The PDK used here is ASAP7 with modified .lib files: the timing, capacitance and power values were changed, while the .lef, .gds and wire RC files are unchanged. All results below are for the modified .lib, and differ from what the original PDK gives.

--- config.mk ---
export PLATFORM = asap7
export DESIGN_NAME = camera_pattern_source
export DESIGN_NICKNAME = d
export VERILOG_FILES = /design/src/rtl/camera_pattern_source_pkg.sv /design/src/rtl/camera_pattern_source_if.sv /design/src/rtl/camera_pattern_pixel.sv /design/src/rtl/camera_pattern_source.sv
export SDC_FILE = /design/constraint.sdc
export NUM_CORES = 1
export LEC_CHECK = 0
export BUFFER_PORTS_ARGS = -buffer_cell BUFx2_ASAP7_75t_R
export CAP_MARGIN = 20
export CORE_MARGIN = 1.5
export CORE_UTILIZATION = 56
export CORNER = TC
export DETAILED_ROUTE_END_ITERATION = 12
export GPL_TIMING_DRIVEN = 0
export PLACE_DENSITY = 0.8
export RECOVER_POWER = 50
export SYNTH_ARGS = -nofsm -noshare
export SYNTH_HDL_FRONTEND = slang
export SYNTH_SLANG_ARGS = --single-unit
export TC_NLDM_LIB_FILES = /design/modified/asap7sc7p5t_AO_RVT_TT_nldm_211120.lib /design/modified/asap7sc7p5t_INVBUF_RVT_TT_nldm_220122.lib /design/modified/asap7sc7p5t_OA_RVT_TT_nldm_211120.lib /design/modified/asap7sc7p5t_SIMPLE_RVT_TT_nldm_211120.lib /design/modified/asap7sc7p5t_SEQ_RVT_TT_nldm_220123.lib
--- constraint.sdc ---
# times in ps, capacitances in fF
create_clock -name iClock -period 770 [get_ports iClock]
set_input_delay 154 -clock iClock [delete_from_list [all_inputs] [get_ports iClock]]
set_output_delay 154 -clock iClock [all_outputs]
set_load 10 [all_outputs]
--- src/rtl/camera_pattern_source_pkg.sv ---
// Shared types and constants for the camera test-pattern source: state
// encoding, pattern codes and pixel width.
package camera_pattern_source_pkg;

  localparam int PIXEL_WIDTH = 12;

  typedef logic [PIXEL_WIDTH-1:0] pixel_t;

  typedef enum logic [1:0] {
    IDLE   = 2'b00,
    LINE   = 2'b01,
    HBLANK = 2'b10,
    VBLANK = 2'b11
  } state_t;

  typedef enum logic [1:0] {
    PAT_RAMP    = 2'b00,
    PAT_CHECKER = 2'b01,
    PAT_SOLID   = 2'b10,
    PAT_TAG     = 2'b11
  } pattern_t;

  localparam pixel_t PIXEL_FULL = 12'hFFF;
  localparam pixel_t PIXEL_MID  = 12'h800;

endpackage

--- src/rtl/camera_pattern_source_if.sv ---
// Pixel request bus between the timing generator and the pixel-value
// generator: coordinates and pattern in, pixel value out.
interface camera_pattern_source_if;
  import camera_pattern_source_pkg::*;

  pattern_t    pattern;
  logic [15:0] x;
  logic [15:0] y;
  logic [3:0]  frame_tag;
  pixel_t      data;

  modport master (output pattern, x, y, frame_tag, input data);
  modport slave  (input pattern, x, y, frame_tag, output data);

endinterface

--- src/rtl/camera_pattern_pixel.sv ---
// Combinational pixel value for a given pattern, coordinate and frame tag;
// the parent registers the result.
module camera_pattern_pixel
  import camera_pattern_source_pkg::*;
(
  camera_pattern_source_if.slave px
);

  always_comb begin
    px.data = '0;
    unique case (px.pattern)
      PAT_RAMP:    px.data = pixel_t'(px.x + px.y);
      PAT_CHECKER: px.data = (px.x[4] ^ px.y[4]) ? PIXEL_FULL : '0;
      PAT_SOLID:   px.data = PIXEL_MID;
      PAT_TAG:     px.data = {px.frame_tag, px.x[7:0]};
      default:     px.data = '0;
    endcase
  end

endmodule

--- src/rtl/camera_pattern_source.sv ---
// Camera-style frame generator: FVal/LVal timing with horizontal and vertical
// blanking, selectable test patterns and a completed-frame counter.
module camera_pattern_source
  import camera_pattern_source_pkg::*;
#(
  parameter int COLUMN_WIDTH = 1280,
  parameter int ROW_COUNT    = 960,
  parameter int H_BLANK      = 16,
  parameter int V_BLANK      = 64
) (
  input  logic       iClock,
  input  logic       iReset,
  input  logic       iEnable,
  input  logic [1:0] iPattern,
  output pixel_t     oData,
  output logic       oFVal,
  output logic       oLVal,
  output logic       oFrameDone,
  output logic [7:0] oFrameCount
);

  localparam logic [15:0] X_LAST = 16'(COLUMN_WIDTH - 1);
  localparam logic [15:0] Y_LAST = 16'(ROW_COUNT - 1);
  localparam logic [15:0] H_LAST = 16'(H_BLANK - 1);
  localparam logic [15:0] V_LAST = 16'(V_BLANK - 1);

  state_t      state, state_n;
  logic [15:0] x, x_n;
  logic [15:0] y, y_n;
  logic [15:0] blank_cnt, blank_n;
  pattern_t    pattern, pattern_n;
  logic        fval_n, lval_n, done_n;
  logic [7:0]  count_n;

  camera_pattern_source_if px ();

  // The pixel generator sees next-cycle coordinates so the registered data
  // lines up with the registered FVal/LVal of the same pixel.
  assign px.pattern   = pattern_n;
  assign px.x         = x_n;
  assign px.y         = y_n;
  assign px.frame_tag = count_n[3:0];

  camera_pattern_pixel u_pixel (.px(px));

  // NOTE: every variable is given a default before the case so no path
  // leaves it unassigned, which would otherwise infer a latch.
  always_comb begin
    state_n   = state;
    x_n       = x;
    y_n       = y;
    blank_n   = blank_cnt;
    pattern_n = pattern;
    done_n    = 1'b0;
    count_n   = oFrameCount;

    unique case (state)
      IDLE: begin
        if (iEnable) begin
          state_n   = LINE;
          x_n       = '0;
          y_n       = '0;
          pattern_n = pattern_t'(iPattern);
        end
      end
      LINE: begin
        if (x == X_LAST) begin
          blank_n = '0;
          if (y < Y_LAST) begin
            state_n = HBLANK;
          end else begin
            state_n = VBLANK;
            done_n  = 1'b1;
            count_n = oFrameCount + 8'd1;
          end
        end else begin
          x_n = x + 16'd1;
        end
      end
      HBLANK: begin
        if (blank_cnt == H_LAST) begin
          state_n = LINE;
          x_n     = '0;
          y_n     = y + 16'd1;
        end else begin
          blank_n = blank_cnt + 16'd1;
        end
      end
      VBLANK: begin
        if (blank_cnt == V_LAST) begin
          if (iEnable) begin
            state_n   = LINE;
            x_n       = '0;
            y_n       = '0;
            pattern_n = pattern_t'(iPattern);
          end else begin
            state_n = IDLE;
          end
        end else begin
          blank_n = blank_cnt + 16'd1;
        end
      end
      default: state_n = IDLE;
    endcase

    // FVal and LVal both derive from the next state, so entering VBLANK
    // drops them together.
    fval_n = (state_n == LINE) || (state_n == HBLANK);
    lval_n = (state_n == LINE);
  end

  // NOTE: sequential state uses non-blocking assignments so all registers
  // update from the same pre-edge values.
  always_ff @(posedge iClock or negedge iReset) begin
    if (!iReset) begin
      state       <= IDLE;
      x           <= '0;
      y           <= '0;
      blank_cnt   <= '0;
      pattern     <= PAT_RAMP;
      oData       <= '0;
      oFVal       <= 1'b0;
      oLVal       <= 1'b0;
      oFrameDone  <= 1'b0;
      oFrameCount <= '0;
    end else begin
      state       <= state_n;
      x           <= x_n;
      y           <= y_n;
      blank_cnt   <= blank_n;
      pattern     <= pattern_n;
      oData       <= lval_n ? px.data : '0;
      oFVal       <= fval_n;
      oLVal       <= lval_n;
      oFrameDone  <= done_n;
      oFrameCount <= count_n;
    end
  end

endmodule

--- asap7_excerpts/config.mk ---
# Some lines of asap7/config.mk
# The design's config.mk overrides what is set with ?=.
export DONT_USE_CELLS          = *x1p*_ASAP7* *xp*_ASAP7*
export DONT_USE_CELLS          += SDF* ICG*
export IO_PLACER_H             ?= M4
export IO_PLACER_V             ?= M5
export MIN_ROUTING_LAYER       ?= M2
export MIN_CLK_ROUTING_LAYER   ?= M4
export MAX_ROUTING_LAYER       ?= M7
--- asap7_excerpts/tech.lef ---
# Some lines of asap7/lef/asap7_tech_1x_201209.lef
LAYER M2
  TYPE ROUTING ;
  DIRECTION HORIZONTAL ;
  WIDTH 0.018 ;
  PITCH 0.045 0.036 ;
END M2
LAYER M3
  TYPE ROUTING ;
  DIRECTION VERTICAL ;
  PITCH 0.036 ;
  WIDTH 0.018 ;
END M3
LAYER M4
  TYPE ROUTING ;
  DIRECTION HORIZONTAL ;
  PITCH 0.048 ;
  WIDTH 0.024 ;
END M4
LAYER M5
  TYPE ROUTING ;
  DIRECTION VERTICAL ;
  PITCH 0.048 ;
  WIDTH 0.024 ;
END M5
LAYER M6
  TYPE ROUTING ;
  DIRECTION HORIZONTAL ;
  PITCH 0.064 ;
  WIDTH 0.032 ;
END M6
LAYER M7
  TYPE ROUTING ;
  DIRECTION VERTICAL ;
  PITCH 0.064 ;
  WIDTH 0.032 ;
  TYPE ROUTING ;
  DIRECTION VERTICAL ;
END M7
# Some lines of asap7/lef/asap7sc7p5t_28_R_1x_220121a.lef
SITE asap7sc7p5t
  CLASS CORE ;
  SIZE 0.054 BY 0.270 ;
END asap7sc7p5t
--- asap7_excerpts/setRC.tcl ---
# Some lines of asap7/setRC.tcl
# Resistance in kohm and capacitance in fF, per um of wire. Final timing uses extracted values instead.
set_layer_rc -layer M2 -resistance 4.62311E-02 -capacitance 1.84542E-01
set_layer_rc -layer M3 -resistance 3.63251E-02 -capacitance 1.53955E-01
set_layer_rc -layer M4 -resistance 2.03083E-02 -capacitance 1.89434E-01
set_layer_rc -layer M5 -resistance 1.93005E-02 -capacitance 1.71593E-01
set_layer_rc -layer M6 -resistance 1.18619E-02 -capacitance 1.76146E-01
set_layer_rc -layer M7 -resistance 1.25311E-02 -capacitance 1.47030E-01
set_wire_rc -signal -resistance 3.23151E-02 -capacitance 1.73323E-01
set_wire_rc -clock -resistance 5.13971E-02 -capacitance 1.44549E-01
--- asap7_excerpts/modified/cells.lib ---
/* modified .lib: these are not the original PDK's values */
/* An excerpt, not the whole library; the values are the modified ones that the flow read. It holds,
   for a selection of cell families, the type with the most instances after synthesis of run 1. It
   also covers part of the worst setup path after synthesis of run 1. Delay tables are given for
   some arcs of that path, cut to the rows and columns near its slews and loads. Where several
   tables fit an arc's edges, the slowest sets its delay; tables that set no delay on this path are
   left out. The other tables are samples, cut to their first index points. Units and nominal
   conditions, the same in each file, are given once. Everything else is left out. */
/* /design/modified/asap7sc7p5t_AO_RVT_TT_nldm_211120.lib (modified) */
library (asap7sc7p5t_AO_RVT_TT_nldm_211120) {
  delay_model : table_lookup;
  capacitive_load_unit (1,ff);
  leakage_power_unit : "1pW";
  time_unit : "1ps";
  voltage_unit : "1V";
  nom_voltage : 0.7;
  lu_table_template (delay_template_7x7_x1) {
    variable_1 : input_net_transition;
    variable_2 : total_output_net_capacitance;
  }
  power_lut_template (power_template_7x7_x1) {
    variable_1 : input_transition_time;
    variable_2 : total_output_net_capacitance;
  }
  cell (AO21x1_ASAP7_75t_R) {
    area : 0.08748;
    leakage_power () {
      value : 109.2;
    }
    pin (Y) {
      direction : output;
      function : "(A1 * A2) + (B)";
      internal_power () {
        related_pin : "B";
        when : "(!A1 * !A2)";
        rise_power (power_template_7x7_x1) {
          index_1 ("5, 10");
          index_2 ("0.72, 1.44");
          values ( \
            "0.171822, 0.178714", \
            "0.16475, 0.171253" \
          );
        }
      }
    }
    pin (A1) {
      direction : input;
      capacitance : 0.600507;
    }
    pin (A2) {
      direction : input;
      capacitance : 0.615622;
    }
    pin (B) {
      direction : input;
      capacitance : 0.616396;
    }
  }
  cell (AO221x1_ASAP7_75t_R) {
    area : 0.1458;
    pin (Y) {
      direction : output;
      function : "(A1 * A2) + (B1 * B2) + (C)";
      timing () {
        related_pin : "B2";
        timing_sense : positive_unate;
        timing_type : combinational;
        when : "(A1 * !A2 * B1 * !C)";
        cell_rise (delay_template_7x7_x1) {
          index_1 ("10, 20");
          index_2 ("0.72, 1.44");
          values ( \
            "24.9926, 28.8876", \
            "27.2952, 31.1748" \
          );
        }
      }
    }
    pin (A1) {
      direction : input;
      capacitance : 0.509663;
    }
    pin (A2) {
      direction : input;
      capacitance : 0.472614;
    }
    pin (B1) {
      direction : input;
      capacitance : 0.559263;
    }
    pin (B2) {
      direction : input;
      capacitance : 0.52375;
    }
    pin (C) {
      direction : input;
      capacitance : 0.520191;
    }
  }
}
/* /design/modified/asap7sc7p5t_INVBUF_RVT_TT_nldm_220122.lib (modified) */
library (asap7sc7p5t_INVBUF_RVT_TT_nldm_211120) {
  lu_table_template (delay_template_7x7_x1) {
    variable_1 : input_net_transition;
    variable_2 : total_output_net_capacitance;
  }
  cell (BUFx2_ASAP7_75t_R) {
    area : 0.0729;
    leakage_power () {
      value : 193.725;
    }
    pin (Y) {
      direction : output;
      function : "A";
      timing () {
        related_pin : "A";
        timing_sense : positive_unate;
        timing_type : combinational;
        cell_rise (delay_template_7x7_x1) {
          index_1 ("20, 40, 80");
          index_2 ("5.76, 11.52");
          values ( \
            "33.4272, 45.6223", \
            "39.3503, 51.5975", \
            "47.2919, 59.605" \
          );
        }
      }
    }
    pin (A) {
      direction : input;
      capacitance : 0.560993;
    }
  }
  cell (INVx1_ASAP7_75t_R) {
    area : 0.04374;
    leakage_power () {
      value : 57.2979;
    }
    pin (Y) {
      direction : output;
      function : "!A";
      timing () {
        related_pin : "A";
        timing_sense : negative_unate;
        timing_type : combinational;
        cell_fall (delay_template_7x7_x1) {
          index_1 ("20, 40, 80");
          index_2 ("0.72, 1.44, 2.88");
          values ( \
            "16.6751, 22.0676, 30.3628", \
            "21.8939, 29.4073, 40.5623", \
            "28.6399, 39.1345, 54.7744" \
          );
        }
      }
    }
    pin (A) {
      direction : input;
      capacitance : 0.607529;
    }
  }
}
/* /design/modified/asap7sc7p5t_OA_RVT_TT_nldm_211120.lib (modified) */
library (asap7sc7p5t_OA_RVT_TT_nldm_211120) {
  lu_table_template (delay_template_7x7_x1) {
    variable_1 : input_net_transition;
    variable_2 : total_output_net_capacitance;
  }
  cell (OA211x2_ASAP7_75t_R) {
    area : 0.11664;
    pin (Y) {
      direction : output;
      function : "(A1 * B * C) + (A2 * B * C)";
      timing () {
        related_pin : "A1";
        timing_sense : positive_unate;
        timing_type : combinational;
        cell_rise (delay_template_7x7_x1) {
          index_1 ("10, 20, 40, 80");
          index_2 ("1.44, 2.88");
          values ( \
            "40.0688, 46.129", \
            "44.5433, 50.5816", \
            "52.9195, 58.9822", \
            "65.1637, 71.3375" \
          );
        }
      }
    }
    pin (A1) {
      direction : input;
      capacitance : 0.522258;
    }
    pin (A2) {
      direction : input;
      capacitance : 0.553092;
    }
    pin (B) {
      direction : input;
      capacitance : 0.421379;
    }
    pin (C) {
      direction : input;
      capacitance : 0.432766;
    }
  }
  cell (OAI21x1_ASAP7_75t_R) {
    area : 0.11664;
    leakage_power () {
      value : 119.072;
    }
    pin (Y) {
      direction : output;
      function : "(!A1 * !A2) + (!B)";
    }
    pin (A1) {
      direction : input;
      capacitance : 1.19027;
    }
    pin (A2) {
      direction : input;
      capacitance : 1.01917;
    }
    pin (B) {
      direction : input;
      capacitance : 1.33824;
    }
  }
}
/* /design/modified/asap7sc7p5t_SIMPLE_RVT_TT_nldm_211120.lib (modified) */
library (asap7sc7p5t_SIMPLE_RVT_TT_nldm_211120) {
  lu_table_template (delay_template_7x7_x1) {
    variable_1 : input_net_transition;
    variable_2 : total_output_net_capacitance;
  }
  power_lut_template (power_template_7x7_x1) {
    variable_1 : input_transition_time;
    variable_2 : total_output_net_capacitance;
  }
  cell (AND2x2_ASAP7_75t_R) {
    area : 0.08748;
    leakage_power () {
      value : 124.322;
    }
    pin (Y) {
      direction : output;
      function : "(A * B)";
      timing () {
        related_pin : "B";
        timing_sense : positive_unate;
        timing_type : combinational;
        cell_fall (delay_template_7x7_x1) {
          index_1 ("20, 40, 80");
          index_2 ("1.44, 2.88");
          values ( \
            "39.7272, 44.7662", \
            "50.2571, 55.471", \
            "65.0885, 70.6431" \
          );
        }
      }
      internal_power () {
        related_pin : "B";
        rise_power (power_template_7x7_x1) {
          index_1 ("5, 10");
          index_2 ("1.44, 2.88");
          values ( \
            "0.25214, 0.263555", \
            "0.24727, 0.258559" \
          );
        }
      }
    }
    pin (A) {
      direction : input;
      capacitance : 0.647657;
    }
    pin (B) {
      direction : input;
      capacitance : 0.705271;
    }
  }
  cell (MAJx2_ASAP7_75t_R) {
    area : 0.13122;
    leakage_power () {
      value : 188.775;
    }
    pin (Y) {
      direction : output;
      function : "(A * B) + (A * C) + (B * C)";
      timing () {
        related_pin : "A";
        timing_sense : positive_unate;
        timing_type : combinational;
        when : "(!B * C)";
        cell_rise (delay_template_7x7_x1) {
          index_1 ("40, 80");
          index_2 ("1.44, 2.88");
          values ( \
            "53.2588, 59.4287", \
            "66.0167, 72.1213" \
          );
        }
      }
    }
    pin (A) {
      direction : input;
      capacitance : 0.639451;
    }
    pin (B) {
      direction : input;
      capacitance : 1.20665;
    }
    pin (C) {
      direction : input;
      capacitance : 1.02614;
    }
  }
  cell (NAND2x1_ASAP7_75t_R) {
    area : 0.08748;
    leakage_power () {
      value : 133.204;
    }
    pin (Y) {
      direction : output;
      function : "(!A) + (!B)";
      timing () {
        related_pin : "A";
        timing_sense : negative_unate;
        timing_type : combinational;
        cell_rise (delay_template_7x7_x1) {
          index_1 ("5, 10");
          index_2 ("0.72, 1.44");
          values ( \
            "13.3865, 17.2103", \
            "15.5993, 19.5487" \
          );
        }
      }
    }
    pin (A) {
      direction : input;
      capacitance : 0.901067;
    }
    pin (B) {
      direction : input;
      capacitance : 0.901201;
    }
  }
  cell (NOR2x1_ASAP7_75t_R) {
    area : 0.08748;
    leakage_power () {
      value : 58.2646;
    }
    pin (Y) {
      direction : output;
      function : "(!A * !B)";
      timing () {
        related_pin : "A";
        timing_sense : negative_unate;
        timing_type : combinational;
        cell_fall (delay_template_7x7_x1) {
          index_1 ("10, 20, 40");
          index_2 ("0.72, 1.44, 2.88");
          values ( \
            "17.7102, 21.8843, 29.9383", \
            "23.0871, 27.7613, 35.9923", \
            "30.6045, 37.1629, 47.4299" \
          );
        }
      }
    }
    pin (A) {
      direction : input;
      capacitance : 0.871183;
    }
    pin (B) {
      direction : input;
      capacitance : 0.884947;
    }
  }
  cell (OR3x1_ASAP7_75t_R) {
    area : 0.08748;
    leakage_power () {
      value : 93.8472;
    }
    pin (Y) {
      direction : output;
      function : "(A) + (B) + (C)";
      timing () {
        related_pin : "A";
        timing_sense : positive_unate;
        timing_type : combinational;
        cell_rise (delay_template_7x7_x1) {
          index_1 ("5, 10, 20");
          index_2 ("0.72, 1.44");
          values ( \
            "16.0987, 19.8016", \
            "18.1263, 21.8222", \
            "21.605, 25.3099" \
          );
        }
      }
    }
    pin (A) {
      direction : input;
      capacitance : 0.520528;
    }
    pin (B) {
      direction : input;
      capacitance : 0.486695;
    }
    pin (C) {
      direction : input;
      capacitance : 0.486946;
    }
  }
  cell (TIEHIx1_ASAP7_75t_R) {
    area : 0.04374;
    leakage_power () {
      value : 0.613783;
    }
    pin (H) {
      direction : output;
      function : "1";
    }
  }
  cell (XNOR2x2_ASAP7_75t_R) {
    area : 0.16038;
    leakage_power () {
      value : 186.864;
    }
    pin (Y) {
      direction : output;
      function : "(A * B) + (!A * !B)";
    }
    pin (A) {
      direction : input;
      capacitance : 1.03101;
    }
    pin (B) {
      direction : input;
      capacitance : 0.996769;
    }
  }
  cell (XOR2x2_ASAP7_75t_R) {
    area : 0.16038;
    pin (Y) {
      direction : output;
      function : "(A * !B) + (!A * B)";
      timing () {
        related_pin : "A";
        timing_sense : negative_unate;
        timing_type : combinational;
        when : "B";
        cell_rise (delay_template_7x7_x1) {
          index_1 ("20, 40, 80");
          index_2 ("1.44, 2.88");
          values ( \
            "48.9114, 53.8803", \
            "55.7509, 60.7694", \
            "65.6262, 70.6184" \
          );
        }
      }
    }
    pin (A) {
      direction : input;
      capacitance : 0.976087;
    }
    pin (B) {
      direction : input;
      capacitance : 1.03035;
    }
  }
}
/* /design/modified/asap7sc7p5t_SEQ_RVT_TT_nldm_220123.lib (modified) */
library (asap7sc7p5t_SEQ_RVT_TT_nldm_220123) {
  lu_table_template (delay_template_7x7) {
    variable_1 : input_net_transition;
    variable_2 : total_output_net_capacitance;
  }
  power_lut_template (passive_power_template_7x1) {
    variable_1 : input_transition_time;
  }
  cell (DFFASRHQNx1_ASAP7_75t_R) {
    area : 0.37908;
    leakage_power () {
      value : 294.326;
    }
    pin (QN) {
      direction : output;
      function : "IQN";
      timing () {
        related_pin : "CLK";
        timing_sense : non_unate;
        timing_type : rising_edge;
        cell_fall (delay_template_7x7) {
          index_1 ("5, 10");
          index_2 ("1.44, 2.88");
          values ( \
            "92.4315, 106.874", \
            "95.1741, 109.623" \
          );
        }
      }
    }
    pin (CLK) {
      direction : input;
      capacitance : 0.45827;
      internal_power () {
        when : "(!D * !RESETN * !SETN * !QN)";
        rise_power (passive_power_template_7x1) {
          index_1 ("5, 10, 20");
          values ( \
            "0.421882, 0.417291, 0.40958" \
          );
        }
      }
    }
    pin (D) {
      direction : input;
      capacitance : 0.556062;
    }
    pin (RESETN) {
      direction : input;
      capacitance : 0.732392;
    }
    pin (SETN) {
      direction : input;
      capacitance : 1.06866;
    }
    ff (IQN,IQNN) {
      clear : "!SETN";
      clocked_on : "CLK";
      next_state : "!D";
      preset : "!RESETN";
    }
  }
}
Results with the modified .lib:
* Word-level counts from Yosys, hierarchy flattened
Cells that the tools add are included.
** Operators by class
- Add/subtract/negate cells :: 5
- Multiply operators :: 0
- Div/mod/pow operators :: 0
- Order comparisons :: 1
- Eq/ne operators :: 14
- Shift-type cells :: 0
- Muxes and demuxes :: 32
- Bitwise gates (word level) :: 2
- Reductions and logical operators :: 6
** Operators by type and width (count)
- 16-bit 2-to-1 mux :: 10
- 16-bit one-hot mux with 3 select lines :: 2
- 16-bit one-hot mux with 4 select lines :: 1
- 16-bit by 1-bit adder with 16-bit output, second input constant :: 3
- 12-bit one-hot mux with 4 select lines :: 1
- 12-bit 2-to-1 mux :: 2
- 16-bit by 11-bit == test with 1-bit output, second input constant :: 1
- 16-bit by 4-bit == test with 1-bit output, second input constant :: 1
- 16-bit by 6-bit == test with 1-bit output, second input constant :: 1
- 16-bit by 10-bit < comparator with 1-bit output, second input constant :: 1
- 12-bit adder :: 1
- 2-bit 2-to-1 mux :: 6
- 4-bit 2-to-1 mux :: 3
- 2-bit == test, second input constant :: 5
- 8-bit by 1-bit adder with 8-bit output, second input constant :: 1
- 2-bit one-hot mux with 4 select lines :: 1
- 2-bit by 1-bit == test with 1-bit output, second input constant :: 3
- 2-bit != test, second input constant :: 3
- 1-bit 2-to-1 mux :: 5
- 2-bit zero test :: 2
- 2-bit one-hot mux with 2 select lines :: 1
- 4-bit AND reduction :: 1
- 3-bit AND reduction :: 1
- 3-bit nonzero test :: 1
- other kinds (3) :: 3
** Word-level totals
- Bits in registers :: 75
- Bits in latches :: 0
- Bits in writable memories :: 0
- Memory bits (read-only) :: 0
- Logic and storage cells :: 71
- Memories :: 0

* Logic depth before layout (Yosys ltp)
Gate-level depths: netlist of run 1.
- Word-level depth :: 7
- Mapped depth :: 16
- Gate-level depth less buffers :: 14

* By module
From an unflattened synthesis of run 1, not the netlist that was laid out.
** Second synthesis, totals
- Cells, all modules :: 554
- Area total of the unflattened synthesis :: 76.326 sq um
** By module, submodules not included
- camera_pattern_source :: times used 1, cells each 434, area each 61.805 sq um, seq. area each 28.431 sq um
- camera_pattern_pixel :: times used 1, cells each 120, area each 14.522 sq um, seq. area each 0.000 sq um

* Least setup slack after synthesis of run 1
Ideal clock, no wire load.
- Path type :: reg2reg
- Start point :: reg blank_cnt[0]
- End point :: reg oData[6]
- Setup time :: 36.6 ps
- Arrival :: 778.0 ps
- Data required time :: 733.4 ps
- Slack :: -44.6 ps
- Stages on the path, launching flop included :: 16
- Path buffers :: 1
- Clock period less this slack :: 814.6 ps
- Cells stage by stage :: DFFASRHQNx1 INVx1 AND5x1 AO31x2 BUFx2 AO22x1 INVx1 AND2x2 FAx1 MAJx2 AND2x2 OA211x2 NOR2x1 XOR2x2 AO221x1 AND2x2
** On the way
- Elaborated cells on any way between the ends :: 23
- Those cells by class :: add/sub: 1; eq/ne: 6; mux: 14; bitwise: 1; reduce/logical: 1
** RTL lines
- start: declaration :: RTL line camera_pattern_source.sv:30 : logic [15:0] blank_cnt, blank_n;
- start signal: assignment :: RTL line camera_pattern_source.sv:130 : blank_cnt <= blank_n;
- 16-bit by 6-bit == test with 1-bit output / 16-bit by 4-bit == test with 1-bit output (equally long branches) :: RTL line camera_pattern_source.sv:90, camera_pattern_source.sv:81
- 16-bit 2-to-1 mux, on equally long branches :: RTL line camera_pattern_source.sv:90, camera_pattern_source.sv:81
- 16-bit one-hot mux with 3 select lines * :: RTL line camera_pattern_source.sv:57 : unique case (state)
- named net px.y[0] :: RTL line camera_pattern_source_if.sv:8 : logic [15:0] y;
- 12-bit adder * :: RTL line camera_pattern_pixel.sv:12 : PAT_RAMP: px.data = pixel_t'(px.x + px.y);
- 12-bit one-hot mux with 4 select lines * :: RTL line camera_pattern_pixel.sv:11 : unique case (px.pattern)
- 12-bit 2-to-1 mux * :: RTL line camera_pattern_source.sv:132 : oData <= lval_n ? px.data : '0;
- end signal: assignment :: RTL line camera_pattern_source.sv:132
- end: declaration :: RTL line camera_pattern_source.sv:15 : output pixel_t oData,
The timed path passes the listed nets; every way through them passes the cells marked *.
A chain may end at the register's enable or synchronous reset.

* Worst setup path after layout of run 1
- Start point :: reg blank_cnt[1]
- End point :: reg oData[8]
The elaborated chain is that of the path after synthesis.

* Cells and area after synthesis of run 1, for the excerpt's cell types
** Cells by type
- DFFASRHQNx1 :: count 75, area 28.431 sq um
- INVx1 :: count 65, area 2.843 sq um
- AO21x1 :: count 43, area 3.762 sq um
- AND2x2 :: count 37, area 3.237 sq um
- OR3x1 :: count 34, area 2.974 sq um
- NAND2x1 :: count 28, area 2.449 sq um
- OAI21x1 :: count 27, area 3.149 sq um
- XNOR2x2 :: count 17, area 2.726 sq um
- NOR2x1 :: count 16, area 1.400 sq um
- BUFx2 :: count 15, area 1.094 sq um
- XOR2x2 :: count 12, area 1.925 sq um
- AO221x1 :: count 6, area 0.875 sq um
- OA211x2 :: count 6, area 0.700 sq um
- MAJx2 :: count 5, area 0.656 sq um
- TIEHIx1 :: count 1, area 0.044 sq um
- other types (24) :: count 130, area 15.236 sq um
- all cells :: count 517, area 71.500 sq um

* Cell delays on the worst setup path before layout of run 1
Ideal clock, no wire load.
** Launch
- Path type :: reg2reg
- Clock arrival at the launching flip-flop :: 0.0 ps
** Arcs
- DFFASRHQNx1 :: timing arc CLK to QN, transitions rise to fall, input transition 0.0 ps, load capacitance 2.79 fF, cell delay 103.3 ps
- INVx1 :: timing arc A to Y, transitions fall to rise, input transition 59.7 ps, load capacitance 2.37 fF, cell delay 49.9 ps
- AND5x1 :: timing arc C to Y, transitions rise to rise, input transition 58.4 ps, load capacitance 1.56 fF, cell delay 83.7 ps
- AO31x2 :: timing arc A2 to Y, transitions rise to rise, input transition 40.6 ps, load capacitance 5.03 fF, cell delay 38.7 ps
- BUFx2 :: timing arc A to Y, transitions rise to rise, input transition 29.6 ps, load capacitance 8.37 fF, cell delay 41.8 ps
- AO22x1 :: timing arc B2 to Y, transitions rise to rise, input transition 42.8 ps, load capacitance 2.23 fF, cell delay 39.5 ps
- INVx1 :: timing arc A to Y, transitions rise to fall, input transition 27.1 ps, load capacitance 1.98 fF, cell delay 28.2 ps
- AND2x2 :: timing arc B to Y, transitions fall to fall, input transition 32.0 ps, load capacitance 1.60 fF, cell delay 46.6 ps
- FAx1 :: timing arc CI to CON, transitions fall to rise, input transition 17.9 ps, load capacitance 1.53 fF, cell delay 47.6 ps
- MAJx2 :: timing arc A to Y, transitions rise to rise, input transition 79.3 ps, load capacitance 1.22 fF, cell delay 64.9 ps
- AND2x2 :: timing arc B to Y, transitions rise to rise, input transition 22.9 ps, load capacitance 1.36 fF, cell delay 40.1 ps
- OA211x2 :: timing arc A1 to Y, transitions rise to rise, input transition 20.2 ps, load capacitance 1.76 fF, cell delay 46.0 ps
- NOR2x1 :: timing arc A to Y, transitions rise to fall, input transition 23.6 ps, load capacitance 2.55 fF, cell delay 36.1 ps
- XOR2x2 :: timing arc A to Y, transitions fall to rise, input transition 42.1 ps, load capacitance 0.52 fF, cell delay 53.1 ps
- AO221x1 :: timing arc B2 to Y, transitions rise to rise, input transition 12.5 ps, load capacitance 0.70 fF, cell delay 25.5 ps
- AND2x2 :: timing arc B to Y, transitions rise to rise, input transition 15.2 ps, load capacitance 0.56 fF, cell delay 33.3 ps
** At the end point
- Arrival :: 778.0 ps
- Data required time :: 733.4 ps
- Slack :: -44.6 ps

Results with the modified .lib:
==> results.md, run 1 <==
- Outcome: complete, no violations
- Fin. Hold Viols: 0
- Crit-path leading delay family: simple AND/OR/NAND/NOR gates
- Final Slew Violations: 0
- Async set-reset flop share out of synthesis: 100%
- Antenna diode count: 0
- Area Overhead vs Synth: 20.2%
- Layout Nets: 684
- Max-Cap Viols: 0
- Setup Skew: about 4.6 ps
- Hold Crit Class: in2async
- Number of global-route vias before repair: 4,991
- Internal reg-to-reg setup slack: around 1.5 ps
- First-pass GRT wire length: roughly 2400 um
- Seq/Total Area, Yosys: around 40%
- WP data arrival: 811 ps
- RePlAce Congestion: 0.570
- Top cells by area, synth: DFFASRHQNx1, AO21x1, AND2x2, OAI21x1, OR3x1
- Gr usage total: 8.73%
- CP Max Fanout: 4
- Setup-failing EPs final: 0
- Post-route ant nets: 0
- Clock transition at path regs: 25 ps
- Router iterations before antenna repair: 4
- Top-count cell post-synth: DFFASRHQNx1
- Top cell type's share of synthesized area: 39.8%
- Post-Syn Instances: ~520
- Via count: 5,375
- Later-pin clock latency in the skew report: around 69 ps
- WL final: 1470 um
- Routed len/inst: 1.92 um
- Slowest stage delay, CP: 110 ps
- Finished Core Util: about 69%
- DRC Markers: 0
- Crit path max-delay cell type: DFFASRHQNx1
- Worst reg2reg path depth: 15
- Top_reg_cell synth: DFFASRHQNx1
- Drt first-iter violations: 98
- Register area: 28.4 um^2
- TNS Setup: 0 ps
- FF-to-FF Start: blank_cnt[1]
- Relative slew slack: 58.3%
- Post-DP HPWL: 1090 um
- Filler Cells Inserted: 638
- CP Data Required Time: 813 ps
- CTS Buf Count: 9
- Synth Cell Area: 71.5 um^2
- Die X: 14.3 um
- Post-synth cell types: 39
- Leading area contributor after synthesis: DFFASRHQNx1
- Full die area: 204 um^2
- CTS hold repair buffers: 0
- Min Tclk post-route: 769 ps
- Yosys warns: 1
- CP Class: reg2reg
- Pwr/cell area: 2600 nW/um^2
- Worst setup SP type: register
- CTS root buf: BUFx4
- Crit end category: register
- Dpl cell area: around 80 um^2
- Most used cell, CP: AND2x2
- VDD IR-drop max: 2390 uV
- Synth top cells by count: DFFASRHQNx1, INVx1, AO21x1, AND2x2, OR3x1
- Tcrit/Tclk final: 99.8%
- Grt ovf: 0
- Max Freq: about 1300 MHz
- Multi-input logic area: 39.7 um^2
- CORE AREA: 125 um^2
- Placed instance count: 703
- Leakage: 87.5 nW
- # IOs: 28
- CTS tree: built
- Starting density of the core: 57.2%
- Buffers and inverters on the worst path: 2
- Rows: 41
- Avg Vias per Cell: roughly 7
- Die Y: 14.3 um
- Final instance area: 86.0 um^2
- #FFs+latches synth: 75
- Least-Margin Pin Slew: 133 ps
- Port-buffer cells: 27
- Largest net degree at the start of global routing: 29
- Worst-case clock buffer depth: 2
- TritonCTS Sinks: between 70 and 80
- Crit-path cells: BUFx3 > OR4x1 > OR3x2 > OR3x1 > AO22x2 > INVx3 > AND2x4 > FAx1 > MAJx2 > AND2x2 > OA211x2 > OA31x2 > XNOR2x2 > AO221x1 > AND2x2
- RSZ-0062 raised after global routing: true
- Share of layout cells above drive strength 1: between 30% and 40%
- Syn avg cell area: 0.138 um^2
- Fin cells: 765
- Worst reg2reg endpoint: oData[8]
- Htree depth: 3
==> area by class of cell <==
class	count	area share (%)
tap	82	2.78
timing repair buffer	77	7.33
buffer	14	1.29
multi-input combinational	360	46.2
clock buffer	13	1.80
clock inverter	3	0.271
inverter	66	3.44
sequential	75	33.1
tie	75	3.82
==> routing by layer <==
layer	vias up	wire length (um)	global-route usage, %	share of wire (%)
M7	-	0	0	0
M3	338	799	19.2	54
M6	0	0	0	0
M4	40	140	1.84	9.5
M2	2960	476	18.0	32
M1	2037	-	-	-
M5	0	54	3.25	3.7
==> sequential cells by signal (all words and copies together) (netlist names) <==
| signal | cells |
|---|---|
| blank_cnt | 16 |
| x | 16 |
| y | 16 |
| oData | 12 |
| oFrameCount | 8 |
| pattern | 2 |
| state | 2 |
| oFVal | 1 |
| oFrameDone | 1 |
| oLVal | 1 |
==> placed cells by master (no fill, tap or decap), types with 25 or more instances in the layout <==
| master | instances |
|---|---|
| DFFASRHQNx1 | 75 |
| NAND2x1 | 25 |
| INVx1 | 62 |
| OR3x1 | 33 |
| AO21x1 | 43 |
| OAI21x1 | 27 |
| BUFx3 | 48 |
| TIEHIx1 | 75 |
| AND2x2 | 35 |
| BUFx2 | 43 |
==> worst max path at each step <==
| stage | cells past startpoint | endpoint | from |
|---|---|---|---|
| finish | 15 | oData[8] | blank_cnt[1] |
| global route | 15 | oData[8] | blank_cnt[1] |
| CTS | 15 | oData[8] | state[1] |
| detailed placement | 14 | oData[6] | x[1] |
| global placement | 14 | oData[6] | x[1] |
| floorplan | 14 | oData[8] | x[13] |
==> power by group <==
group / switching, mW / internal, mW / total, mW
logic: 0.00514 / 0.000782 / 0.00599
registers: 0 / 0.117 / 0.117
clock network: 0.0405 / 0.0602 / 0.101
total: 0.0456 / 0.177 / 0.223
==> metrics by stage <==
| stage | setup WS [ps] | hold WS (ps) | power [mW] |
|---|---|---|---|
| finish | 1.46 | 91.9 | 0.223 |
| global route | -13.1 | 89.8 | 0.228 |
| global placement | -54.6 | 99.3 | 0.126 |
| detailed placement | -62.2 | 103 | 0.128 |
| CTS | 0.991 | 74.3 | 0.226 |
| floorplan | -10.2 | 95.2 | 0.123 |
==> cell families after synthesis <==
group | Yosys count | share of synthesized area, %
xor+xnor | 30 | 6.75
simple gates | 189 | 24.8
flops | 75 | 39.8
fa+ha+maj | 6 | 1.20
compound gates | 135 | 21.8
other cells | 1 | 0.0612
buf+inv | 81 | 5.59
==> timing repair <==
action                                  4_1_cts  5_1_grt
setup buffers                                36       11
endpoints found under the setup margin        6        5
pin swaps                                    18       17
gates resized for setup                       5        7
==> worst reg2reg max path, stage by stage, from the launching register on <==
cell	delay, ps
DFFASRHQNx1	110
BUFx3	33
OR4x1	47
OR3x2	55
OR3x1	47
AO22x2	38
INVx3	21
AND2x4	36
FAx1	43
MAJx2	72
AND2x2	42
OA211x2	57
OA31x2	41
XNOR2x2	40
AO221x1	26
AND2x2	34
No activity file was read; power rests on OpenSTA's default activity.
==> inputs of run 2 (changes only) <==
--- a/config.mk
+++ b/config.mk
@@ -5,14 +5,17 @@
 export SDC_FILE = /design/constraint.sdc
 export NUM_CORES = 1
 export LEC_CHECK = 0
+export ABC_CLOCK_PERIOD_IN_PS = 770
 export BUFFER_PORTS_ARGS = -buffer_cell BUFx2_ASAP7_75t_R
 export CAP_MARGIN = 20
+export CELL_PAD_IN_SITES_DETAIL_PLACEMENT = 1
+export CELL_PAD_IN_SITES_GLOBAL_PLACEMENT = 1
 export CORE_MARGIN = 1.5
-export CORE_UTILIZATION = 56
+export CORE_UTILIZATION = 45
 export CORNER = TC
 export DETAILED_ROUTE_END_ITERATION = 12
 export GPL_TIMING_DRIVEN = 0
-export PLACE_DENSITY = 0.8
+export PLACE_DENSITY = 0.79
 export RECOVER_POWER = 50
 export SYNTH_ARGS = -nofsm -noshare
 export SYNTH_HDL_FRONTEND = slang
Results with the modified .lib:
==> results.md, run 2 (synthesis results as in run 1) <==
- Outcome: complete, no violations
- RePlAce Congestion: 0.578
- Clock transition at path regs: 28 ps
- DRC Markers: 0
- WP data arrival: 806 ps
- Setup-failing EPs final: 0
- Hold Crit Class: in2async
- Routed len/inst: 2.10 um
- Fin. Hold Viols: 0
- Via count: 5,468
- CTS tree: built
- Largest net degree at the start of global routing: 28
- TritonCTS Sinks: 75
- Worst reg2reg endpoint: oData[8]
- CTS root buf: BUFx4
- Pwr/cell area: between 2000 and 3000 nW/um^2
- Gr usage total: 8.13%
- Most frequent cells in the layout: DFFASRHQNx1, TIEHIx1, INVx1
- CTS Buf Count: 9
- Htree depth: 3
- Worst hold slack: 70.3 ps
- Die X: 15.6 um
- Relative slew slack: between 50% and 60%
- CORE AREA: 156 um^2
- Starting density of the core: 45.8%
- Post-route ant nets: 0
- Tcrit/Tclk final: 99.0%
- Largest registers: blank_cnt (16), x (16), y (16)
- Router iterations before antenna repair: 4
- Setup Skew: 6.30 ps
- VDD IR-drop max: 951 uV
- Final Slew Violations: 0
- Post-DP HPWL: 1210 um
- Worst reg2reg path depth: 15
- CP startpoint: blank_cnt[1]
- CP Data Required Time: between 800 and 900 ps
- Die Y: ~16 um
- Dpl ws: -64.5 ps
- Max-Cap Viols: 0
- CP Max Fanout: 3
- Layout Nets: 692
- WL final: 1650 um
- Dpl cell area: roughly 80 um^2
- Avg Vias per Cell: approximately 7
- Number of global-route vias before repair: a little over 5,000
- Worst setup SP type: register
- First-pass GRT wire length: 2560 um
- Grt ovf: 0
- Full die area: 244 um^2
- Final instance area: between 80 and 90 um^2
- Min Tclk post-route: 762 ps
- Worst-case clock buffer depth: 2
- Setup WS post-layout: 7.83 ps
- CP Capture Point: oData[8]
- FF-to-FF Start: blank_cnt[1]
- Multi-input logic area: 39.6 um^2
- Register area: 28.4 um^2
- Drt first-iter violations: 103
- Least-Margin Pin Slew: ~140 ps
- Rows: 46
- # IOs: 28
- RSZ-0062 raised after global routing: true
- Area Overhead vs Synth: 21.8%
- Max Freq: 1310 MHz
- Antenna diode count: 0
- TNS Setup: 0 ps
- Leakage: 90.4 nW
- Share of layout cells above drive strength 1: a little over a third
- CP Class: reg2reg
- Crit end category: register
- Filler Cells Inserted: 1,106
- Later-pin clock latency in the skew report: between 70 and 80 ps
- Port-buffer cells: 27
- Internal reg-to-reg setup slack: 8 ps
-- run 2: per-layer routing --
| layer | wire (um) | global-route usage, % | share of wire [%] |
|---|---|---|---|
| M3 | 913 | 18.2 | 55 |
| M4 | 105 | 1.48 | 6.4 |
| M6 | 0 | 0 | 0 |
| M2 | 598 | 17.5 | 36 |
| M5 | 30 | 2.04 | 1.8 |
| M7 | 0 | 0 | 0 |
-- run 2: worst max-delay path, cell delays in order (launching register included) --
cell         delay, ps
DFFASRHQNx1        114
OR3x1               54
OR4x1               55
BUFx3               25
BUFx3               18
OR5x1               55
AO31x2              28
NAND2x2             21
FAx1                54
MAJx2               72
AND2x2              41
OA211x2             56
OA31x2              42
XNOR2x2             40
AO221x1             26
AND2x2              34
-- run 2: worst min path at each step --
stage / from / endpoint / cells after the start
floorplan: x[15] / x[15] / 1
global placement: x[15] / x[15] / 1
detailed placement: y[12] / y[12] / 1
CTS: iReset / oFrameCount[7] / 1
global route: iReset / oFrameCount[7] / 1
finish: iReset / oFrameCount[7] / 1
-- run 2: report_power, final --
part	internal (mW)	total, mW	switching (mW)
clock	0.0684	0.110	0.0414
combinational	0.000680	0.00596	0.00521
sequential	0.116	0.116	0
total	0.186	0.232	0.0466
-- run 2: cell type report --
| class | instances | share of cell area (%) |
|---|---|---|
| clock buffer | 14 | 2.01 |
| timing repair buffer | 85 | 8.12 |
| multi-input combinational | 360 | 45.5 |
| sequential | 75 | 32.7 |
| tap | 92 | 3.08 |
| clock inverter | 2 | 0.201 |
| buffer | 14 | 1.26 |
| tie | 75 | 3.77 |
| inverter | 66 | 3.40 |
-- run 2: per-stage QoR --
stage	power [mW]	utilization, %	cells
finish	0.232	55.7	783
global route	0.238	55.7	783
CTS	0.234	54.9	763
detailed placement	0.128	51.5	712
global placement	0.126	51.1	710
floorplan	0.123	-	591
-- run 2: what timing repair did --
| action | CTS | global route |
|---|---|---|
| setup buffers | 35 | 21 |
| endpoints found under the setup margin | 6 | 5 |
| hold buffers | 0 | 0 |
| gates resized for setup | 7 | 3 |
| pin swaps | 15 | 18 |
==> inputs of run 3 (changes only) <==
--- a/config.mk
+++ b/config.mk
@@ -11,13 +11,15 @@
 export CELL_PAD_IN_SITES_DETAIL_PLACEMENT = 1
 export CELL_PAD_IN_SITES_GLOBAL_PLACEMENT = 1
 export CORE_MARGIN = 1.5
-export CORE_UTILIZATION = 45
+export CORE_UTILIZATION = 46
 export CORNER = TC
 export DETAILED_ROUTE_END_ITERATION = 12
 export GPL_TIMING_DRIVEN = 0
-export PLACE_DENSITY = 0.79
+export PLACE_DENSITY = 0.8
 export RECOVER_POWER = 50
 export SYNTH_ARGS = -nofsm -noshare
 export SYNTH_HDL_FRONTEND = slang
+export SYNTH_HIERARCHICAL = 1
+export SYNTH_MINIMUM_KEEP_SIZE = 0
 export SYNTH_SLANG_ARGS = --single-unit
 export TC_NLDM_LIB_FILES = /design/modified/asap7sc7p5t_AO_RVT_TT_nldm_211120.lib /design/modified/asap7sc7p5t_INVBUF_RVT_TT_nldm_220122.lib /design/modified/asap7sc7p5t_OA_RVT_TT_nldm_211120.lib /design/modified/asap7sc7p5t_SIMPLE_RVT_TT_nldm_211120.lib /design/modified/asap7sc7p5t_SEQ_RVT_TT_nldm_220123.lib
Results with the modified .lib:
==> results.md, run 3 <==
- Crit end category: register
- Leading area contributor after synthesis: DFFASRHQNx1
- M2 WL: 659 um
- Post-DP HPWL: approximately 1300 um
- Least-Margin Pin Slew: 186 ps
- Dpl cell area: between 80 and 90 um^2
- Worst hold slack: between 80 and 90 ps
- Clock transition at path regs: 29 ps
- #FFs+latches synth: 75
- Hold Crit Class: in2async
- CP Class: reg2reg
- Tcrit/Tclk final: 111%
- CTS root buf: BUFx4
- Syn avg cell area: about 0.14 um^2
- Fin cells: about 820
- CP Data Required Time: 813 ps
- Layout Nets: 726
- Share of layout cells above drive strength 1: 38.3%
- Routed len/inst: between 2 and 2.5 um
- Router iterations before antenna repair: 4
- CTS Buf Count: 9
- Largest net degree at the start of global routing: 40
- Antenna diode count: 0
- Setup WS post-layout: -85.0 ps
- DRC Markers: 0
- Logic pwr share: 42.3%
- Drt first-iter violations: 117
- Multi-input logic area: 43.2 um^2
- Port-buffer cells: 27
- Outcome: finished, violations left
- Placed instance count: 750
- CP Max Fanout: 3
- Leakage: around 90 nW
- Top cells by area, synth: DFFASRHQNx1, AO21x1, INVx1, OR3x1, AND2x2
- WP data arrival: between 800 and 900 ps
- Full die area: 252 um^2
- CTS tree: built
- Post-Syn Instances: around 550
- Top-count cell post-synth: INVx1
- RSZ-0062 raised after global routing: true
- Pwr/cell area: 4730 nW/um^2
- Worst-case clock buffer depth: 2
- Min Tclk post-route: 855 ps
- Synth top cells by count: INVx1, DFFASRHQNx1, AO21x1, OR3x1, AND2x2
- Largest registers: blank_cnt (16), x (16), y (16)
- Filler Cells Inserted: approximately 1,200
- TritonCTS Sinks: 75
- Die Y: 15.9 um
- Worst setup SP type: register
- Rows: 47
- CORE AREA: 163 um^2
- Seq/Total Area, Yosys: 37.2%
- Setup Skew: 6.21 ps
- Relative slew slack: 41.8%
- Grt ovf: 0
- Total net switching power: 148 uW
- Post-route ant nets: 0
- Final Slew Violations: 0
- Synth Cell Area: 76.3 um^2
- Top_reg_cell synth: DFFASRHQNx1
- RePlAce Congestion: 0.540
- WL final: around 1900 um
- Sw frac: 34.0%
- Routed M3 length: 1020 um
- Max Freq: 1170 MHz
- Register area: 28.4 um^2
- Area Overhead vs Synth: 20.7%
- Yosys warns: 33
- Finished Core Util: 56.5%
- Via count: 5,955
- First-pass GRT wire length: 2850 um
- Later-pin clock latency in the skew report: 71 ps
- P_int: 287 uW
- Async set-reset flop share out of synthesis: 100%
- M4 wire len: 150 um
- Max-Cap Viols: 0
- Final instance area: 92.1 um^2
- Failing checks: negative setup slack
- # IOs: 28
- Gr usage total: 8.85%
- Htree depth: 3
- Setup-failing EPs final: 6
- Starting density of the core: 46.8%
- VDD IR-drop max: 1260 uV
- Tot Pwr: 435 uW
- Clock group share of total power: 23.3%
- Fin. Hold Viols: 0
- Die X: 15.9 um
- Most frequent cells in the layout: DFFASRHQNx1, TIEHIx1, INVx1
- Number of global-route vias before repair: 5,645
- Flop pwr share: between 30% and 40%
- Top cell type's share of synthesized area: 37.2%
- Avg Vias per Cell: 7.27
- Post-synth cell types: 52
==> run 3: changes by cell type in the layout (fill, tap and decap cells not counted), moves of 5 or more <==
| cell | delta |
|---|---|
| AOI21x1 | +13 |
| OA211x2 | +10 |
| AND2x2 | -9 |
| AO32x1 | -6 |
| INVx1 | +9 |
| OAI21x1 | -5 |
==> run 3: power groups by stage <==
stage	clock, mW	combinational (mW)	sequential (mW)
after floorplan	0	0.150	0.152
after global placement	0	0.171	0.153
after detailed placement	0	0.174	0.154
after CTS	0.102	0.181	0.150
after global routing	0.106	0.191	0.151
final	0.101	0.184	0.150
==> run 3: cell families after synthesis <==
logic type | synth area share, %
simple gates | 24.5
buf+inv | 7.24
xor+xnor | 6.11
other cells | 0.0573
flops | 37.2
fa+ha+maj | 1.32
compound gates | 23.6
==> run 3: stage by stage <==
step / TNS, ps / setup WS (ps)
after detailed placement: -875 / -189
after global routing: -360 / -96.4
final: -270 / -85.0
after floorplan: -402 / -123
after global placement: -776 / -174
after CTS: -250 / -84.9
==> run 3: path summary, 6_finish.rpt <==
check                        startpoint              to  slack, ps  cells past startpoint
max                        blank_cnt[7]        oData[6]        -85                     17
min                              iReset  oFrameCount[7]         85                      1
max reg2reg                blank_cnt[7]        oData[6]        -85                     17
min reg2reg                       y[12]           y[12]        106                      1
max in group asynchronous        iReset           x[14]        511                      2
min in group iClock               y[12]           y[12]        106                      1
==> run 3: cell type report <==
class                      count  area share (%)
multi-input combinational    380            46.9
sequential                    75            30.9
timing repair buffer          83            7.76
inverter                      78            3.99
tie                           75            3.56
tap                           94            2.98
buffer                        18            1.98
clock buffer                  12            1.52
clock inverter                 4           0.412
==> run 3: worst max-delay path, stage by stage, from the launching register on <==
cell and delay, ps:
DFFASRHQNx1 116, AND4x2 77, BUFx3 27, AND5x2 67, OR2x2 34, AND2x4 37, BUFx6f 19, AND3x1 44
AOI21x1 20, NAND2x1 30, FAx1 46, MAJx2 65, MAJx2 57, AND2x2 46, OR5x1 48, AND4x2 39
NAND2x2 17, AND2x2 33
==> run 3: layer usage <==
layer / share of wire [%] / global-route usage, %
M2: 36 / 19.1
M3: 55 / 20.0
M4: 8.1 / 1.56
M5: 1.4 / 1.83
M6: 0 / 0
M7: 0 / 0
==> run 3: timing repair <==
item	CTS	global route
setup buffers	44	11
hold buffers	0	0
cloned	0	0
resized for setup	18	9
endpoints found under the setup margin	10	8
hold endpoints to repair	0	0
pin swaps	28	28
